**src/rtl/sdram_cmd_responder.sv**
```systemverilog
`timescale 1ns/1ps
// sdram_cmd_responder: SDRAM side of the REU DMA command interface.
// Each PHI2 fall starts a 14-cycle sequence of one single-byte access followed
// by one auto-refresh. The block also performs SDRAM power-up initialisation
// and issues standalone refreshes while PHI2 is stopped.
module sdram_cmd_responder #(
  parameter int INIT_WAIT   = 5000,
  parameter int REF_TIMEOUT = 256
) (
  input  logic        C25M,
  input  logic        nRESET,
  input  logic        PHI2,
  input  logic        RAMRD,
  input  logic        RAMWR,
  input  logic [23:0] RA,
  input  logic [7:0]  WRD,
  output logic [7:0]  RDD,
  output logic        Ready,
  output logic        CKE,
  output logic        nRCS,
  output logic        nRAS,
  output logic        nCAS,
  output logic        nRWE,
  output logic [1:0]  BA,
  output logic [11:0] A,
  output logic        DQM,
  output logic [7:0]  DQout,
  output logic        DQoe,
  input  logic [7:0]  DQin
);

  // Step counter must hold both the init wait and the 14-step access sequence.
  localparam int SW = ($clog2(INIT_WAIT + 1) < 4) ? 4 : $clog2(INIT_WAIT + 1);
  localparam int RW = $clog2(REF_TIMEOUT + 1);

  // {nRAS, nCAS, nRWE}
  localparam logic [2:0] CMD_ACT   = 3'b011;
  localparam logic [2:0] CMD_READ  = 3'b101;
  localparam logic [2:0] CMD_WRITE = 3'b100;
  localparam logic [2:0] CMD_PRE   = 3'b010;
  localparam logic [2:0] CMD_REF   = 3'b001;
  localparam logic [2:0] CMD_MRS   = 3'b000;
  localparam logic [2:0] CMD_NOP   = 3'b111;

  typedef enum logic [2:0] {
    S_INITWAIT, S_INITNOP, S_INITPRE, S_INITREF, S_INITMRS, S_IDLE, S_ACCESS, S_WDOG
  } stateT;

  stateT           state, nextState;
  logic [SW-1:0]   step, nextStep;
  logic [2:0]      refNum, nextRefNum;
  logic [RW-1:0]   refCnt;
  logic            phi2Meta, phi2Sync, phi2Prev, phi2Fall;
  logic            rdReq, wrReq;
  logic [1:0]      bankReg;
  logic [9:0]      colReg;
  logic [7:0]      dataReg;
  logic [2:0]      cmdNext;
  logic [1:0]      baNext;
  logic [11:0]     aNext;
  logic            ckeNext, readyNext, dqoeNext;
  logic [7:0]      dqoutNext;

  // Bring PHI2 into the C25M domain and keep one extra stage for fall detection.
  always_ff @(posedge C25M or negedge nRESET) begin
    if (!nRESET) begin
      phi2Meta <= 1'b0;
      phi2Sync <= 1'b0;
      phi2Prev <= 1'b0;
    end else begin
      // NOTE: sequential state always uses non-blocking assignment so every
      // register samples the pre-edge value of its neighbours.
      phi2Meta <= PHI2;
      phi2Sync <= phi2Meta;
      phi2Prev <= phi2Sync;
    end
  end

  assign phi2Fall = phi2Prev & ~phi2Sync;

  // State register.
  always_ff @(posedge C25M or negedge nRESET) begin
    if (!nRESET) begin
      state  <= S_INITWAIT;
      step   <= '0;
      refNum <= '0;
    end else begin
      state  <= nextState;
      step   <= nextStep;
      refNum <= nextRefNum;
    end
  end

  // Next-state logic; step counts cycles spent in the current state.
  always_comb begin
    // NOTE: defaults first so no path through the case leaves a signal
    // unassigned, which would otherwise infer a latch.
    nextState  = state;
    nextStep   = step + SW'(1);
    nextRefNum = refNum;
    unique case (state)
      S_INITWAIT: if (step == SW'(INIT_WAIT - 1)) begin nextState = S_INITNOP; nextStep = '0; end
      S_INITNOP:  if (step == SW'(1)) begin nextState = S_INITPRE; nextStep = '0; end
      S_INITPRE:  if (step == SW'(2)) begin nextState = S_INITREF; nextStep = '0; nextRefNum = '0; end
      S_INITREF: begin
        if (step == SW'(3)) begin
          nextStep = '0;
          if (refNum == 3'd7) nextState = S_INITMRS;
          else                nextRefNum = refNum + 3'd1;
        end
      end
      S_INITMRS:  if (step == SW'(2)) begin nextState = S_IDLE; nextStep = '0; end
      S_IDLE: begin
        nextStep = '0;
        // The current idle cycle is the REF_TIMEOUT-th since the last refresh.
        if (phi2Fall)                              nextState = S_ACCESS;
        else if (refCnt >= RW'(REF_TIMEOUT - 1))   nextState = S_WDOG;
      end
      S_ACCESS:   if (step == SW'(13)) begin nextState = S_IDLE; nextStep = '0; end
      S_WDOG:     if (step == SW'(3)) begin nextState = S_IDLE; nextStep = '0; end
      default: begin nextState = S_INITWAIT; nextStep = '0; end
    endcase
  end

  // Output decode for the state being entered, so the registered pins show
  // each command during the cycle of its state.
  always_comb begin
    cmdNext   = CMD_NOP;
    baNext    = '0;
    aNext     = '0;
    dqoeNext  = 1'b0;
    dqoutNext = '0;
    ckeNext   = (nextState != S_INITWAIT);
    readyNext = nextState inside {S_IDLE, S_ACCESS, S_WDOG};
    case (nextState)
      S_INITPRE: if (nextStep == '0) begin cmdNext = CMD_PRE; aNext[10] = 1'b1; end
      S_INITREF: if (nextStep == '0) cmdNext = CMD_REF;
      S_INITMRS: if (nextStep == '0) begin cmdNext = CMD_MRS; aNext = 12'h020; end
      S_WDOG:    if (nextStep == '0) cmdNext = CMD_REF;
      S_ACCESS: begin
        if (nextStep == SW'(2)) begin
          if (RAMRD || RAMWR) begin
            cmdNext = CMD_ACT;
            baNext  = RA[23:22];
            aNext   = RA[21:10];
          end
        end else if (nextStep == SW'(4)) begin
          baNext = bankReg;
          aNext  = {1'b0, 1'b1, colReg};
          if (rdReq) begin
            cmdNext = CMD_READ;
          end else if (wrReq) begin
            cmdNext   = CMD_WRITE;
            dqoeNext  = 1'b1;
            dqoutNext = dataReg;
          end else begin
            baNext = '0;
            aNext  = '0;
          end
        end else if (nextStep == SW'(9)) begin
          cmdNext = CMD_REF;
        end
      end
      default: ;
    endcase
  end

  // Register all SDRAM-facing outputs.
  always_ff @(posedge C25M or negedge nRESET) begin
    if (!nRESET) begin
      CKE                <= 1'b0;
      nRCS               <= 1'b1;
      {nRAS, nCAS, nRWE} <= CMD_NOP;
      BA                 <= '0;
      A                  <= '0;
      DQM                <= 1'b1;
      DQoe               <= 1'b0;
      DQout              <= '0;
      Ready              <= 1'b0;
    end else begin
      CKE                <= ckeNext;
      nRCS               <= ~ckeNext;
      {nRAS, nCAS, nRWE} <= cmdNext;
      BA                 <= baNext;
      A                  <= aNext;
      DQM                <= ~readyNext;
      DQoe               <= dqoeNext;
      DQout              <= dqoutNext;
      Ready              <= readyNext;
    end
  end

  // Latch the request on entry to S2; a simultaneous write is dropped in favour of the read.
  always_ff @(posedge C25M or negedge nRESET) begin
    if (!nRESET) begin
      rdReq   <= 1'b0;
      wrReq   <= 1'b0;
      bankReg <= '0;
      colReg  <= '0;
      dataReg <= '0;
    end else if (nextState == S_ACCESS && nextStep == SW'(2)) begin
      rdReq   <= RAMRD;
      wrReq   <= RAMWR & ~RAMRD;
      bankReg <= RA[23:22];
      colReg  <= RA[9:0];
      dataReg <= WRD;
    end
  end

  // Capture read data at CAS latency 2: the edge that ends S6.
  always_ff @(posedge C25M or negedge nRESET) begin
    if (!nRESET)                                              RDD <= '0;
    else if (state == S_ACCESS && step == SW'(6) && rdReq)    RDD <= DQin;
  end

  // Count idle cycles since the last refresh to drive the refresh watchdog.
  always_ff @(posedge C25M or negedge nRESET) begin
    if (!nRESET)                                                  refCnt <= '0;
    else if (cmdNext == CMD_REF)                                  refCnt <= '0;
    else if (state == S_IDLE && refCnt != RW'(REF_TIMEOUT))       refCnt <= refCnt + RW'(1);
  end

endmodule

```
**config.mk**
```make
export PLATFORM = ihp-sg13g2
export DESIGN_NAME = sdram_cmd_responder
export DESIGN_NICKNAME = d
export VERILOG_FILES = /design/src/rtl/sdram_cmd_responder.sv
export SDC_FILE = /design/constraint.sdc
export NUM_CORES = 1
export LEC_CHECK = 0
export BUFFER_PORTS_ARGS = -buffer_cell sg13g2_buf_2
export CORE_UTILIZATION = 60
export CTS_CLUSTER_DIAMETER = 150
export DETAILED_ROUTE_END_ITERATION = 10
export PLACE_DENSITY = 0.88
export SLEW_MARGIN = 20
export SYNTH_ARGS = -nofsm -noshare
export SYNTH_HDL_FRONTEND = slang
export SYNTH_SLANG_ARGS = --single-unit
```
**constraint.sdc**
```tcl
create_clock -name C25M -period 4.3 [get_ports C25M]
set_input_delay 0.645 -clock C25M [delete_from_list [all_inputs] [get_ports C25M]]
set_output_delay 0.645 -clock C25M [all_outputs]
set_load 0.005 [all_outputs]
```
==> results by group, run 1 <==
Final layout
  – Layout net count: 572
  – Most frequent cells in the layout: 91 x dfrbpq_1, 82 x buf_2, 41 x nor2_1
  – Area Growth Syn to Fin: 15.74%
  – Ant. Diodes: 0
  – Post-route insts no fill: 530
  – Layout cell share with drive strength beyond 1: 20.57%
  – Commonest non-fill, non-tap cell in the layout: dfrbpq_1
  – Final Cell Area: 9030 sq um
  – Final core occ: 72.41%

Clock network
  – Post_cts resized: 0
  – CTS root buf: buf_4
  – Clock sinks: 91
  – CTS Hold Buffers Added: 0
  – Worst-case clock buffer depth: 2
  – CTS tree: built
  – H-tree level count: 4
  – Clk Latency, worst-skew pair: 340 ps
  – Clock buffer count from CTS: 17
  – Clk pin slew, worst setup/hold paths: 40 ps
  – Post CTS Setup Buffer Count: 0

Run status
  – Status: complete, but fails checks
  – Failing checks: max-fanout violations

Placement
  – IO buf count: 82
  – GPL Wtd Cong: 0.5308
  – Post-DP Area: 8611 sq um
  – Hpwl dp: 11430 microns
  – Placed cells: 508

Timing
  – Tmin final: 2508 ps
  – Max-Slew Margin vs Limit: 86.13%
  – Clock skew: 4.152 ps
  – Setup TNS: 0 ps
  – RSZ-0062 raised after global routing: no
  – Fmax: 0.3987 GHz
  – WHS: 194.8 ps
  – Number of setup violations in the final report: 0
  – Tcrit/Tclk final: 58.32%
  – Max Transition Viols Final: 0
  – Hold Vio Cnt, Final: 0
  – Worst-Margin Slew: 347.7 ps
  – Max-fanout violation count: 1

Power and ir drop
  – Power Internal: 0.001441 W
  – Pwr per Cell Area: 185.3 nW/um^2
  – Sw frac: 13.82%
  – Reg power frac: 68.3%
  – Clk pwr share: 29.7%
  – Lkg Pwr: 274.9 nW
  – Psw: 0.0002312 W
  – Combinational Power Share: 2.1%
  – Worst IR Drop VDD: 0.002260 V

Worst setup path
  – Data arrival, critical path: 2700 ps
  – Critical Path Fanout Max: 8
  – CP Launch Point: step[1]$_DFF_PN0_
  – R2R setup slack: 1790 ps
  – Cells on worst reg2reg path: 11
  – CP max-delay cell: nand4_1
  – Crit path largest cell delay: 360 ps
  – Worst setup SP type: flip-flop
  – Reg2reg end: A[2]$_DFF_PN0_
  – Critical R2R Launch: step[1]$_DFF_PN0_
  – Worst path cell trace: nand4_1 -> nor4_1 -> nor2_1 -> a221oi_1 -> o21ai_1 -> or2_1 -> nor4_2 -> buf_1 -> buf_1 -> nand2_1 -> o21ai_1
  – Setup crit end kind: flip-flop
  – Critical Path RT: 4490 ps
  – Critical path type: reg2reg

Routing
  – Wire length on Metal3: 5736 microns
  – DR vias: 3358
  – DRC violations left: 0
  – Router iterations before antenna repair: 4
  – Antenna-violating nets left: 0
  – Avg WL per Cell: 27.48 microns
  – Drt total wl: 14570 microns
  – Avg Vias per Cell: 6.336
  – Metal4 routed WL: 993 microns
  – Initial drt markers: 285
  – DRT Metal2 WL: 7821 microns

Floorplan
  – Die Area: 22210 sq um
  – Die span in y: 149.0 microns
  – Die span in x: 149.0 microns
  – Num ports: 83
  – Core Region: 12470 sq um
  – Num tapcells: 0
  – Initial core utilization: 62.56%
  – Row cnt: 29

Run
  – Max-Cap Viols: 0

Global route
  – Largest net degree at the start of global routing: 17
  – Congestion Overflow GR: 0
  – Gr usage total: 9.251%
  – Global-route wire length before repair: 22950 microns
  – Initial antenna violation count: 0
  – Vias in the first global route: 3428

Yosys
  – FF+latch count, synth: 91
  – Post-Syn Instances: 411
  – Sequential element share of the synthesized area: 57.14%
  – Yosys Warn Count: 1
  – Top cell type's share of synthesized area: 57.14%
  – Post-Syn Area: 7802 sq um
  – Largest cells by area after synthesis: dfrbpq_1 57%, mux2_1 7.9%, nor2_1 3.8%, o21ai_1 3.0%, nand2_1 2.7%
  – Mapped Avg Cell Area: 18.98 sq um
  – Post-synthesis net count: 456
  – Post-synth top area cell: dfrbpq_1
  – Library cells used by synthesis: 33

Worst hold path
  – Worst Hold Class: reg2reg
  – Cells on Worst Hold Path: 0
  – Hold Crit Start: phi2Meta$_DFF_PN0_
  – Hold EP: phi2Sync$_DFF_PN0_
[area by class of cell]
cell class | instances | area (sq um)
Clock buffer | 17 | 391.9
Clock inverter | 5 | 27.22
Fill cell | 524 | 3440
Inverter | 32 | 179.6
Multi-Input combinational cell | 275 | 3026
Sequential cell | 91 | 4458
Timing Repair Buffer | 110 | 947.1
[power groups by stage]
stage	clock network (W)	logic (W)	registers, W
after floorplan	0	0.00000388	0.00116
after global placement	0	0.0000334	0.00115
after detailed placement	0	0.0000346	0.00115
after CTS	0.000508	0.0000349	0.00114
after global routing	0.000540	0.0000378	0.00114
final	0.000496	0.0000345	0.00114
[critical path: cells and delay by family, from the launching register on]
kind | cells | cell delay [ps]
buffers and inverters | 2 | 360
AND/OR/NAND/NOR | 6 | 1240
flip-flops | 1 | 280
AO/OA/AOI/OAI | 3 | 480
[Yosys cell counts, drive strengths merged]
| cell type | count |
|---|---|
| a21o | 6 |
| a21oi | 11 |
| a221oi | 5 |
| a22oi | 3 |
| and2 | 15 |
| and3 | 4 |
| and4 | 6 |
| buf | 13 |
| dfrbpq | 91 |
| inv | 32 |
| mux2 | 34 |
| nand2 | 29 |
| nand2b | 7 |
| nand3 | 15 |
| nand3b | 4 |
| nand4 | 11 |
| nor2 | 41 |
| nor2b | 8 |
| nor3 | 10 |
| nor4 | 10 |
| o21ai | 26 |
| or2 | 7 |
| or3 | 2 |
| or4 | 1 |
| xnor2 | 10 |
| xor2 | 10 |
[metal layers]
metal   global-route usage, %  part of all wire, %
Metal5                      0                0.096
Metal4                 0.7452                  6.8
Metal3                  12.91                   39
Metal2                  24.80                   54
[how the worst max path moves through the flow]
stage / endpoint / slack [ps] / depth (start not counted)
floorplan: refCnt[0]$_DFFE_PN0P_ / 2410 / 13
global placement: refCnt[2]$_DFFE_PN0P_ / 1900 / 10
detailed placement: refCnt[7]$_DFFE_PN0P_ / 1820 / 10
CTS: refCnt[7]$_DFFE_PN0P_ / 1800 / 10
global route: A[2]$_DFF_PN0_ / 1560 / 11
finish: A[2]$_DFF_PN0_ / 1790 / 11
[registers in the layout (all words and copies together), names as in the netlist, 2 cells and up]
register / count
A: 12
BA: 2
DQout: 8
RDD: 8
bankReg: 2
colReg: 10
dataReg: 8
refCnt: 9
refNum: 3
state: 3
step: 13
[cells by family (layout without fill, tap and decap cells)]
family | Yosys count | in the layout | synth area share, %
multiplexers | 34 | 34 | 7.907
buffers and inverters | 45 | 164 | 4.070
AO/OA/AOI/OAI | 51 | 51 | 6.627
AND/OR/NAND/NOR | 170 | 170 | 20.54
XOR/XNOR | 20 | 20 | 3.721
flip-flops | 91 | 91 | 57.14
[per-stage QoR]
stage / setup slack [ps] / power (W)
3_5_place_dp: 1818 / 0.001189
4_1_cts: 1804 / 0.001685
3_3_place_gp: 1899 / 0.001187
2_1_floorplan: 2414 / 0.001159
6_report: 1792 / 0.001673
5_1_grt: 1556 / 0.001720
(Power assumes the default switching activity.)
==> run 2, diff against run 1 <==
--- a/config.mk
+++ b/config.mk
@@ -5,11 +5,12 @@
 export SDC_FILE = /design/constraint.sdc
 export NUM_CORES = 1
 export LEC_CHECK = 0
+export ABC_AREA = 1
 export BUFFER_PORTS_ARGS = -buffer_cell sg13g2_buf_2
-export CORE_UTILIZATION = 60
+export CORE_UTILIZATION = 56
 export CTS_CLUSTER_DIAMETER = 150
 export DETAILED_ROUTE_END_ITERATION = 10
-export PLACE_DENSITY = 0.88
+export PLACE_DENSITY = 0.83
 export SLEW_MARGIN = 20
 export SYNTH_ARGS = -nofsm -noshare
 export SYNTH_HDL_FRONTEND = slang
==> constraint.sdc (replaced) <==
create_clock -name C25M -period 2.55 [get_ports C25M]
set_input_delay 0.3825 -clock C25M [delete_from_list [all_inputs] [get_ports C25M]]
set_output_delay 0.3825 -clock C25M [all_outputs]
set_load 0.005 [all_outputs]
==> results by group, run 2 <==
Placement
  – IO buf count: 82 (unchanged)
  – Post-place setup slack: 207.5 ps (was 1818 ps)
  – GPL Wtd Cong: 0.5478 (was 0.5308)
  – Post-DP Area: 8540 sq um (was 8611 sq um)
  – Hpwl dp: 11120 microns (was 11430 microns)

Yosys
  – Sequential element share of the synthesized area: 58.03% (was 57.14%)
  – Mapped Avg Cell Area: 16.63 sq um (was 18.98 sq um)
  – Post-Syn Instances: 462 (was 411)
  – FF+latch count, synth: 91 (unchanged)
  – Post-Syn Area: 7682 sq um (was 7802 sq um)
  – Post-synth top area cell: dfrbpq_1 (unchanged)
  – Yosys Warn Count: 1 (unchanged)
  – Top cells by count, synth: 91 x dfrbpq_1, 78 x nand2_1, 69 x inv_1 (was 91 x dfrbpq_1, 41 x nor2_1, 34 x mux2_1)
  – Library cells used by synthesis: 22 (was 33)
  – Top cell type's share of synthesized area: 58.03% (was 57.14%)
  – Synth Flop Type: dfrbpq_1 (unchanged)
  – Post-synthesis net count: 507 (was 456)
  – Count leader, synth: dfrbpq_1 (unchanged)
  – Largest cells by area after synthesis: dfrbpq_1 58%, nand2_1 7.4%, mux2_1 6.1%, inv_1 4.9%, nor2_1 4.8% (was dfrbpq_1 57%, mux2_1 7.9%, nor2_1 3.8%, o21ai_1 3.0%, nand2_1 2.7%)

Routing
  – Antenna-violating nets left: 0 (unchanged)
  – DR vias: 3361 (was 3358)
  – Avg Vias per Cell: 5.745 (was 6.336)
  – Drt total wl: 13850 microns (was 14570 microns)
  – Initial drt markers: 244 (was 285)
  – DRC violations left: 0 (unchanged)
  – Router iterations before antenna repair: 4 (unchanged)
  – Avg WL per Cell: 23.67 microns (was 27.48 microns)

Worst setup path
  – CP bufs+invs: 2 (unchanged)
  – Data arrival, critical path: 2520 ps (was 2700 ps)
  – Critical Path RT: 2760 ps (was 4490 ps)
  – Most used cell, CP: nor2_2
  – Critical path type: reg2reg (unchanged)
  – Setup crit end kind: flip-flop (unchanged)
  – Critical Path Fanout Max: 8 (unchanged)
  – CP delay by family, top: simple AND/OR/NAND/NOR gates (unchanged)
  – CP max-delay cell: dfrbpq_1 (was nand4_1)
  – Worst path cell trace: nand2_2 -> nor2_2 -> nand3_1 -> nor2_2 -> nand3_1 -> nor2_2 -> nand3_1 -> nand2_1 -> nor2_2 -> nor2_2 -> nand2_1 -> nor2b_2 -> buf_1 -> buf_2 -> mux2_1 (was nand4_1 -> nor4_1 -> nor2_1 -> a221oi_1 -> o21ai_1 -> or2_1 -> nor4_2 -> buf_1 -> buf_1 -> nand2_1 -> o21ai_1)
  – Crit path largest cell delay: 230 ps (was 360 ps)
  – Worst setup SP type: flip-flop (unchanged)

Floorplan
  – Num tapcells: 0 (unchanged)
  – Die Area: 23140 sq um (was 22210 sq um)
  – Row cnt: 30 (was 29)
  – Num ports: 83 (unchanged)
  – Die span in x: 152.1 microns (was 149.0 microns)
  – Initial core utilization: 58.08% (was 62.56%)
  – Core Region: 13230 sq um (was 12470 sq um)
  – Die span in y: 152.1 microns (was 149.0 microns)

Clock network
  – H-tree level count: 4 (unchanged)
  – CTS Hold Buffers Added: 0 (unchanged)
  – Clk Latency, worst-skew pair: 330 ps (was 340 ps)
  – Clock buffer count from CTS: 17 (unchanged)
  – Clk pin slew, worst setup/hold paths: 40 ps (about the same)
  – CTS root buf: buf_4 (unchanged)
  – CTS tree: built (unchanged)
  – Clock sinks: 91 (unchanged)
  – Worst-case clock buffer depth: 2 (unchanged)

Final layout
  – Most frequent cells in the layout: 91 x dfrbpq_1, 83 x buf_2, 78 x nand2_1 (was 91 x dfrbpq_1, 82 x buf_2, 41 x nor2_1)
  – Regs by FF count: step: 13 flops, A: 12 flops, colReg: 10 flops (unchanged)
  – Ant. Diodes: 0 (unchanged)
  – Fill cells: 646 (was 524)
  – Max reg flops: 13 (unchanged)
  – Reg with most FFs: step (unchanged)
  – Final Cell Area: 8969 sq um (was 9030 sq um)
  – Layout net count: 627 (was 572)
  – Layout cell share with drive strength beyond 1: 18.97% (was 20.57%)
  – Commonest non-fill, non-tap cell in the layout: dfrbpq_1 (unchanged)
  – Area Growth Syn to Fin: 16.75% (was 15.74%)

Timing
  – Worst-Margin Slew: 470.9 ps (was 347.7 ps)
  – Number of setup violations in the final report: 0 (unchanged)
  – Setup TNS: 0 ps (unchanged)
  – Tcrit/Tclk final: 90.44% (was 58.32%)
  – Fmax: 0.4336 GHz (was 0.3987 GHz)
  – Max Transition Viols Final: 0 (unchanged)
  – Tmin final: 2306 ps (was 2508 ps)
  – Max-fanout violation count: 1 (unchanged)
  – Final Worst Setup Slack: 243.7 ps (was 1792 ps)
  – Max-Slew Margin vs Limit: 81.22% (was 86.13%)
  – Clock skew: 3.750 ps (was 4.152 ps)
  – Hold Vio Cnt, Final: 0 (unchanged)
  – RSZ-0062 raised after global routing: no (unchanged)

Power and ir drop
  – Lkg Pwr: 318.1 nW (was 274.9 nW)
  – Worst IR Drop VDD: 0.003000 V (was 0.002260 V)
  – Pwr per Cell Area: 312.4 nW/um^2 (was 185.3 nW/um^2)

Global route
  – Vias in the first global route: 3560 (was 3428)
  – Congestion Overflow GR: 0 (unchanged)
  – Initial antenna violation count: 0 (unchanged)
  – Gr usage total: 8.477% (was 9.251%)
  – Global-route wire length before repair: 22610 microns (was 22950 microns)
  – Largest net degree at the start of global routing: 17 (unchanged)

Run status
  – Status: complete, but fails checks (unchanged)
  – Failing checks: max-fanout violations (unchanged)

Worst hold path
  – Worst Hold Class: in2reg (was reg2reg)

Run
  – Max-Cap Viols: 0 (unchanged)
run 2: where the power goes:
| group | switching [W] | internal (W) | total, W |
|---|---|---|---|
| combinational | 0.0000303 | 0.0000274 | 0.0000578 |
| clock | 0.000348 | 0.000478 | 0.000827 |
| sequential | 0.00000250 | 0.00192 | 0.00192 |
run 2: cells by family after synthesis:
| family | after synthesis | synth area share, % |
|---|---|---|
| flip-flops | 91 | 58.03 |
| buffers and inverters | 75 | 5.668 |
| AO/OA/AOI/OAI | 44 | 5.243 |
| multiplexers | 26 | 6.141 |
| XOR/XNOR | 9 | 1.701 |
| AND/OR/NAND/NOR | 217 | 23.22 |
run 2: final timing paths:
check,from,endpoint,slack [ps],cells past startpoint
max in group asynchronous,nRESET,step[4]$_DFF_PN0_,1730,3
setup / recovery,step[0]$_DFF_PN0_,colReg[9]$_DFFE_PN0P_,240,15
setup reg to reg,step[0]$_DFF_PN0_,colReg[9]$_DFFE_PN0P_,240,15
min in group asynchronous,nRESET,DQout[3]$_DFF_PN0_,280,1
hold / removal,PHI2,phi2Meta$_DFF_PN0_,140,1
hold reg to reg,phi2Meta$_DFF_PN0_,phi2Sync$_DFF_PN0_,200,0
run 2: layout make-up:
class | count | area (sq um) | area share [%]
flip-flops and latches | 91 | 4458 | 49.71
multi-input cells | 296 | 2789 | 31.09
repair buffers | 107 | 927.2 | 10.34
clock buffers | 17 | 391.9 | 4.370
inverters | 69 | 375.6 | 4.188
clock inverters | 5 | 27.22 | 0.3035
run 2: stage by stage:
stage / util (%) / power (W) / cells / hold slack, ps
6_report: 67.81 / 0.002802 / 585 / 138.5
3_3_place_gp: 64.57 / 0.001994 / 562 / 186.4
3_5_place_dp: 64.57 / 0.001996 / 562 / 187.9
4_1_cts: 67.74 / 0.002822 / 584 / 121.9
2_1_floorplan: - / 0.001945 / 462 / 183.6
5_1_grt: 67.81 / 0.002881 / 585 / 102.1
run 2: layer usage:
layer / up-vias / global-route usage (%) / wire length [microns]
Metal4: 0 / 0.2357 / 545
Metal3: 82 / 12.57 / 5884
Metal1: 1778 / - / -
Metal2: 1501 / 22.33 / 7418
Metal5: - / 0 / 0
run 2: timing repair:
item	CTS	global route
setup buffers	0	1
setup endpoints to repair	0	13
resized for setup	0	1
==> run 3, diff against run 2 <==
--- a/config.mk
+++ b/config.mk
@@ -7,10 +7,11 @@
 export LEC_CHECK = 0
 export ABC_AREA = 1
 export BUFFER_PORTS_ARGS = -buffer_cell sg13g2_buf_2
-export CORE_UTILIZATION = 56
+export CORE_UTILIZATION = 55
 export CTS_CLUSTER_DIAMETER = 150
 export DETAILED_ROUTE_END_ITERATION = 10
-export PLACE_DENSITY = 0.83
+export MAX_ROUTING_LAYER = Metal4
+export PLACE_DENSITY = 0.82
 export SLEW_MARGIN = 20
 export SYNTH_ARGS = -nofsm -noshare
 export SYNTH_HDL_FRONTEND = slang
==> results by group, run 3 (synthesis gave the netlist of run 2 again) <==
Clock network
  – Clock sinks: 91 (unchanged)
  – CTS root buf: buf_4 (unchanged)
  – Clk pin slew, worst setup/hold paths: 30 ps (was 40 ps)
  – Clock buffer count from CTS: 17 (unchanged)
  – CTS Hold Buffers Added: 0 (unchanged)
  – Worst-case clock buffer depth: 2 (unchanged)
  – Clk Latency, worst-skew pair: 330 ps (about the same)
  – CTS tree: built (unchanged)
  – H-tree level count: 4 (unchanged)

Timing
  – Max Transition Viols Final: 0 (unchanged)
  – Setup TNS: 0 ps (unchanged)
  – Fmax: 0.4459 GHz (was 0.4336 GHz)
  – Final Worst Setup Slack: 307.6 ps (was 243.7 ps)
  – RSZ-0062 raised after global routing: no (unchanged)
  – Clock skew: 5.713 ps (was 3.750 ps)
  – Tcrit/Tclk final: 87.94% (was 90.44%)
  – Tmin final: 2242 ps (was 2306 ps)
  – Max-Slew Margin vs Limit: 80.66% (was 81.22%)
  – Worst-Margin Slew: 484.9 ps (was 470.9 ps)
  – Number of setup violations in the final report: 0 (unchanged)
  – Hold Vio Cnt, Final: 0 (unchanged)
  – Max-fanout violation count: 1 (unchanged)

Placement
  – Post-place setup slack: 190.2 ps (was 207.5 ps)
  – Hpwl dp: 11010 microns (was 11120 microns)
  – Placed cells: 561 (was 562)
  – GPL Wtd Cong: 0.7127 (was 0.5478)
  – IO buf count: 82 (unchanged)

Global route
  – Global-route wire length before repair: 21800 microns (was 22610 microns)
  – Vias in the first global route: 3493 (was 3560)
  – Congestion Overflow GR: 0 (unchanged)
  – Largest net degree at the start of global routing: 17 (unchanged)
  – Initial antenna violation count: 0 (unchanged)
  – Gr usage total: 11.25% (was 8.477%)

Power and ir drop
  – Pwr per Cell Area: 311.5 nW/um^2 (was 312.4 nW/um^2)
  – Lkg Pwr: 328.6 nW (was 318.1 nW)
  – Worst IR Drop VDD: 0.004858 V (was 0.003000 V)
  – Power after layout: 0.002798 W (was 0.002802 W)

Worst setup path
  – Critical Path RT: 2770 ps (was 2760 ps)
  – CP bufs+invs: 2 (unchanged)
  – Worst path cell trace: nand2_2 -> nor2_2 -> nand3_1 -> nor2_2 -> nand3_1 -> nor2_2 -> nand2_1 -> nand2_1 -> nand2_1 -> nor2_2 -> nor2_2 -> nand2_1 -> nor2b_2 -> o21ai_1 -> buf_1 -> buf_1 -> nand2b_1 -> nand2b_1 (was nand2_2 -> nor2_2 -> nand3_1 -> nor2_2 -> nand3_1 -> nor2_2 -> nand3_1 -> nand2_1 -> nor2_2 -> nor2_2 -> nand2_1 -> nor2b_2 -> buf_1 -> buf_2 -> mux2_1)
  – Setup crit end kind: flip-flop (unchanged)
  – Most used cell, CP: nor2_2 (unchanged)
  – Data arrival, critical path: 2460 ps (was 2520 ps)
  – Crit path largest cell delay: 250 ps (was 230 ps)
  – Critical Path Fanout Max: 8 (unchanged)
  – Critical path type: reg2reg (unchanged)
  – Worst setup SP type: flip-flop (unchanged)
  – CP delay by family, top: simple AND/OR/NAND/NOR gates (unchanged)
  – CP max-delay cell: dfrbpq_1 (unchanged)

Routing
  – Metal4 routed WL: 320 microns (was 545 microns)
  – Avg Vias per Cell: 5.772 (was 5.745)
  – Router iterations before antenna repair: 4 (unchanged)
  – Initial drt markers: 223 (was 244)
  – Drt total wl: 13730 microns (was 13850 microns)
  – DRT Metal2 WL: 7612 microns (was 7418 microns)
  – Avg WL per Cell: 23.39 microns (was 23.67 microns)
  – DR vias: 3388 (was 3361)
  – Wire length on Metal3: 5799 microns (was 5884 microns)
  – Antenna-violating nets left: 0 (unchanged)
  – DRC violations left: 0 (unchanged)

Final layout
  – Fill cells: 619 (was 646)
  – Commonest non-fill, non-tap cell in the layout: dfrbpq_1 (unchanged)
  – Final core occ: 67.36% (was 67.81%)
  – Post-route insts no fill: 587 (was 585)
  – Reg with most FFs: step (unchanged)
  – Max reg flops: 13 (unchanged)
  – Regs by FF count: step: 13 flops, A: 12 flops, colReg: 10 flops (unchanged)
  – Layout net count: 629 (was 627)
  – Layout cell share with drive strength beyond 1: 18.91% (was 18.97%)
  – Most frequent cells in the layout: 91 x dfrbpq_1, 83 x buf_2, 78 x nand2_1 (unchanged)
  – Ant. Diodes: 0 (unchanged)
  – Area Growth Syn to Fin: 16.93% (was 16.75%)

Floorplan
  – Num ports: 83 (unchanged)
  – Die span in y: 153.2 microns (was 152.1 microns)
  – Core Region: 13340 sq um (was 13230 sq um)
  – Initial core utilization: 57.61% (was 58.08%)
  – Row cnt: 30 (unchanged)
  – Die Area: 23470 sq um (was 23140 sq um)
  – Die span in x: 153.2 microns (was 152.1 microns)
  – Num tapcells: 0 (unchanged)

Run status
  – Failing checks: max-fanout violations (unchanged)
  – Status: complete, but fails checks (unchanged)

Run
  – Max-Cap Viols: 0 (unchanged)

Worst hold path
  – Worst Hold Class: in2reg (unchanged)
## run 3: cell types whose count changed in the layout (fill, tap and decap cells not counted)
| cell | before | now |
|---|---|---|
| buf_1 | 24 | 26 |
## run 3: path summary, 6_finish.rpt
check	start	end	slack, ps	depth (start not counted)
setup / recovery	step[2]$_DFF_PN0_	A[10]$_DFF_PN0_	310	18
hold / removal	PHI2	phi2Meta$_DFF_PN0_	140	1
setup reg to reg	step[2]$_DFF_PN0_	A[10]$_DFF_PN0_	310	18
hold reg to reg	phi2Meta$_DFF_PN0_	phi2Sync$_DFF_PN0_	200	0
max in group asynchronous	nRESET	RDD[7]$_DFFE_PN0P_	1580	4
min in group asynchronous	nRESET	A[11]$_DFF_PN0_	250	1
## run 3: report_power, final
part           internal, W  switching [W]
logic            0.0000272      0.0000299
clock network     0.000479       0.000345
registers          0.00191     0.00000253
total              0.00242       0.000377
## run 3: timing repair
item                                    CTS  global route
gates resized for setup                   0             1
setup buffers                             0             4
endpoints found under the setup margin    0            13
## run 3: area by class of cell
| cell class | instances | area (sq um) | share of cell area [%] |
|---|---|---|---|
| Inverter | 69 | 375.6 | 4.181 |
| Sequential cell | 91 | 4458 | 49.63 |
| Clock buffer | 17 | 391.9 | 4.363 |
| Clock inverter | 5 | 27.22 | 0.3030 |
| Timing Repair Buffer | 109 | 941.7 | 10.48 |
| Multi-Input combinational cell | 296 | 2789 | 31.04 |
## run 3: layer usage
| layer | vias up | GRT usage [%] | share of wire (%) |
|---|---|---|---|
| Metal5 | - | - | 0 |
| Metal4 | 0 | 0.1364 | 2.3 |
| Metal3 | 84 | 12.10 | 42 |
| Metal2 | 1525 | 21.26 | 55 |
| Metal1 | 1779 | - | - |
## run 3: metrics by stage
stage / instance area [sq um] / hold slack (ps)
after floorplan: 7682 / 183.6
after global placement: 8533 / 185.9
after detailed placement: 8533 / 195.8
after CTS: 8952 / 126.4
after global routing: 8983 / 109.8
final: 8983 / 137.8
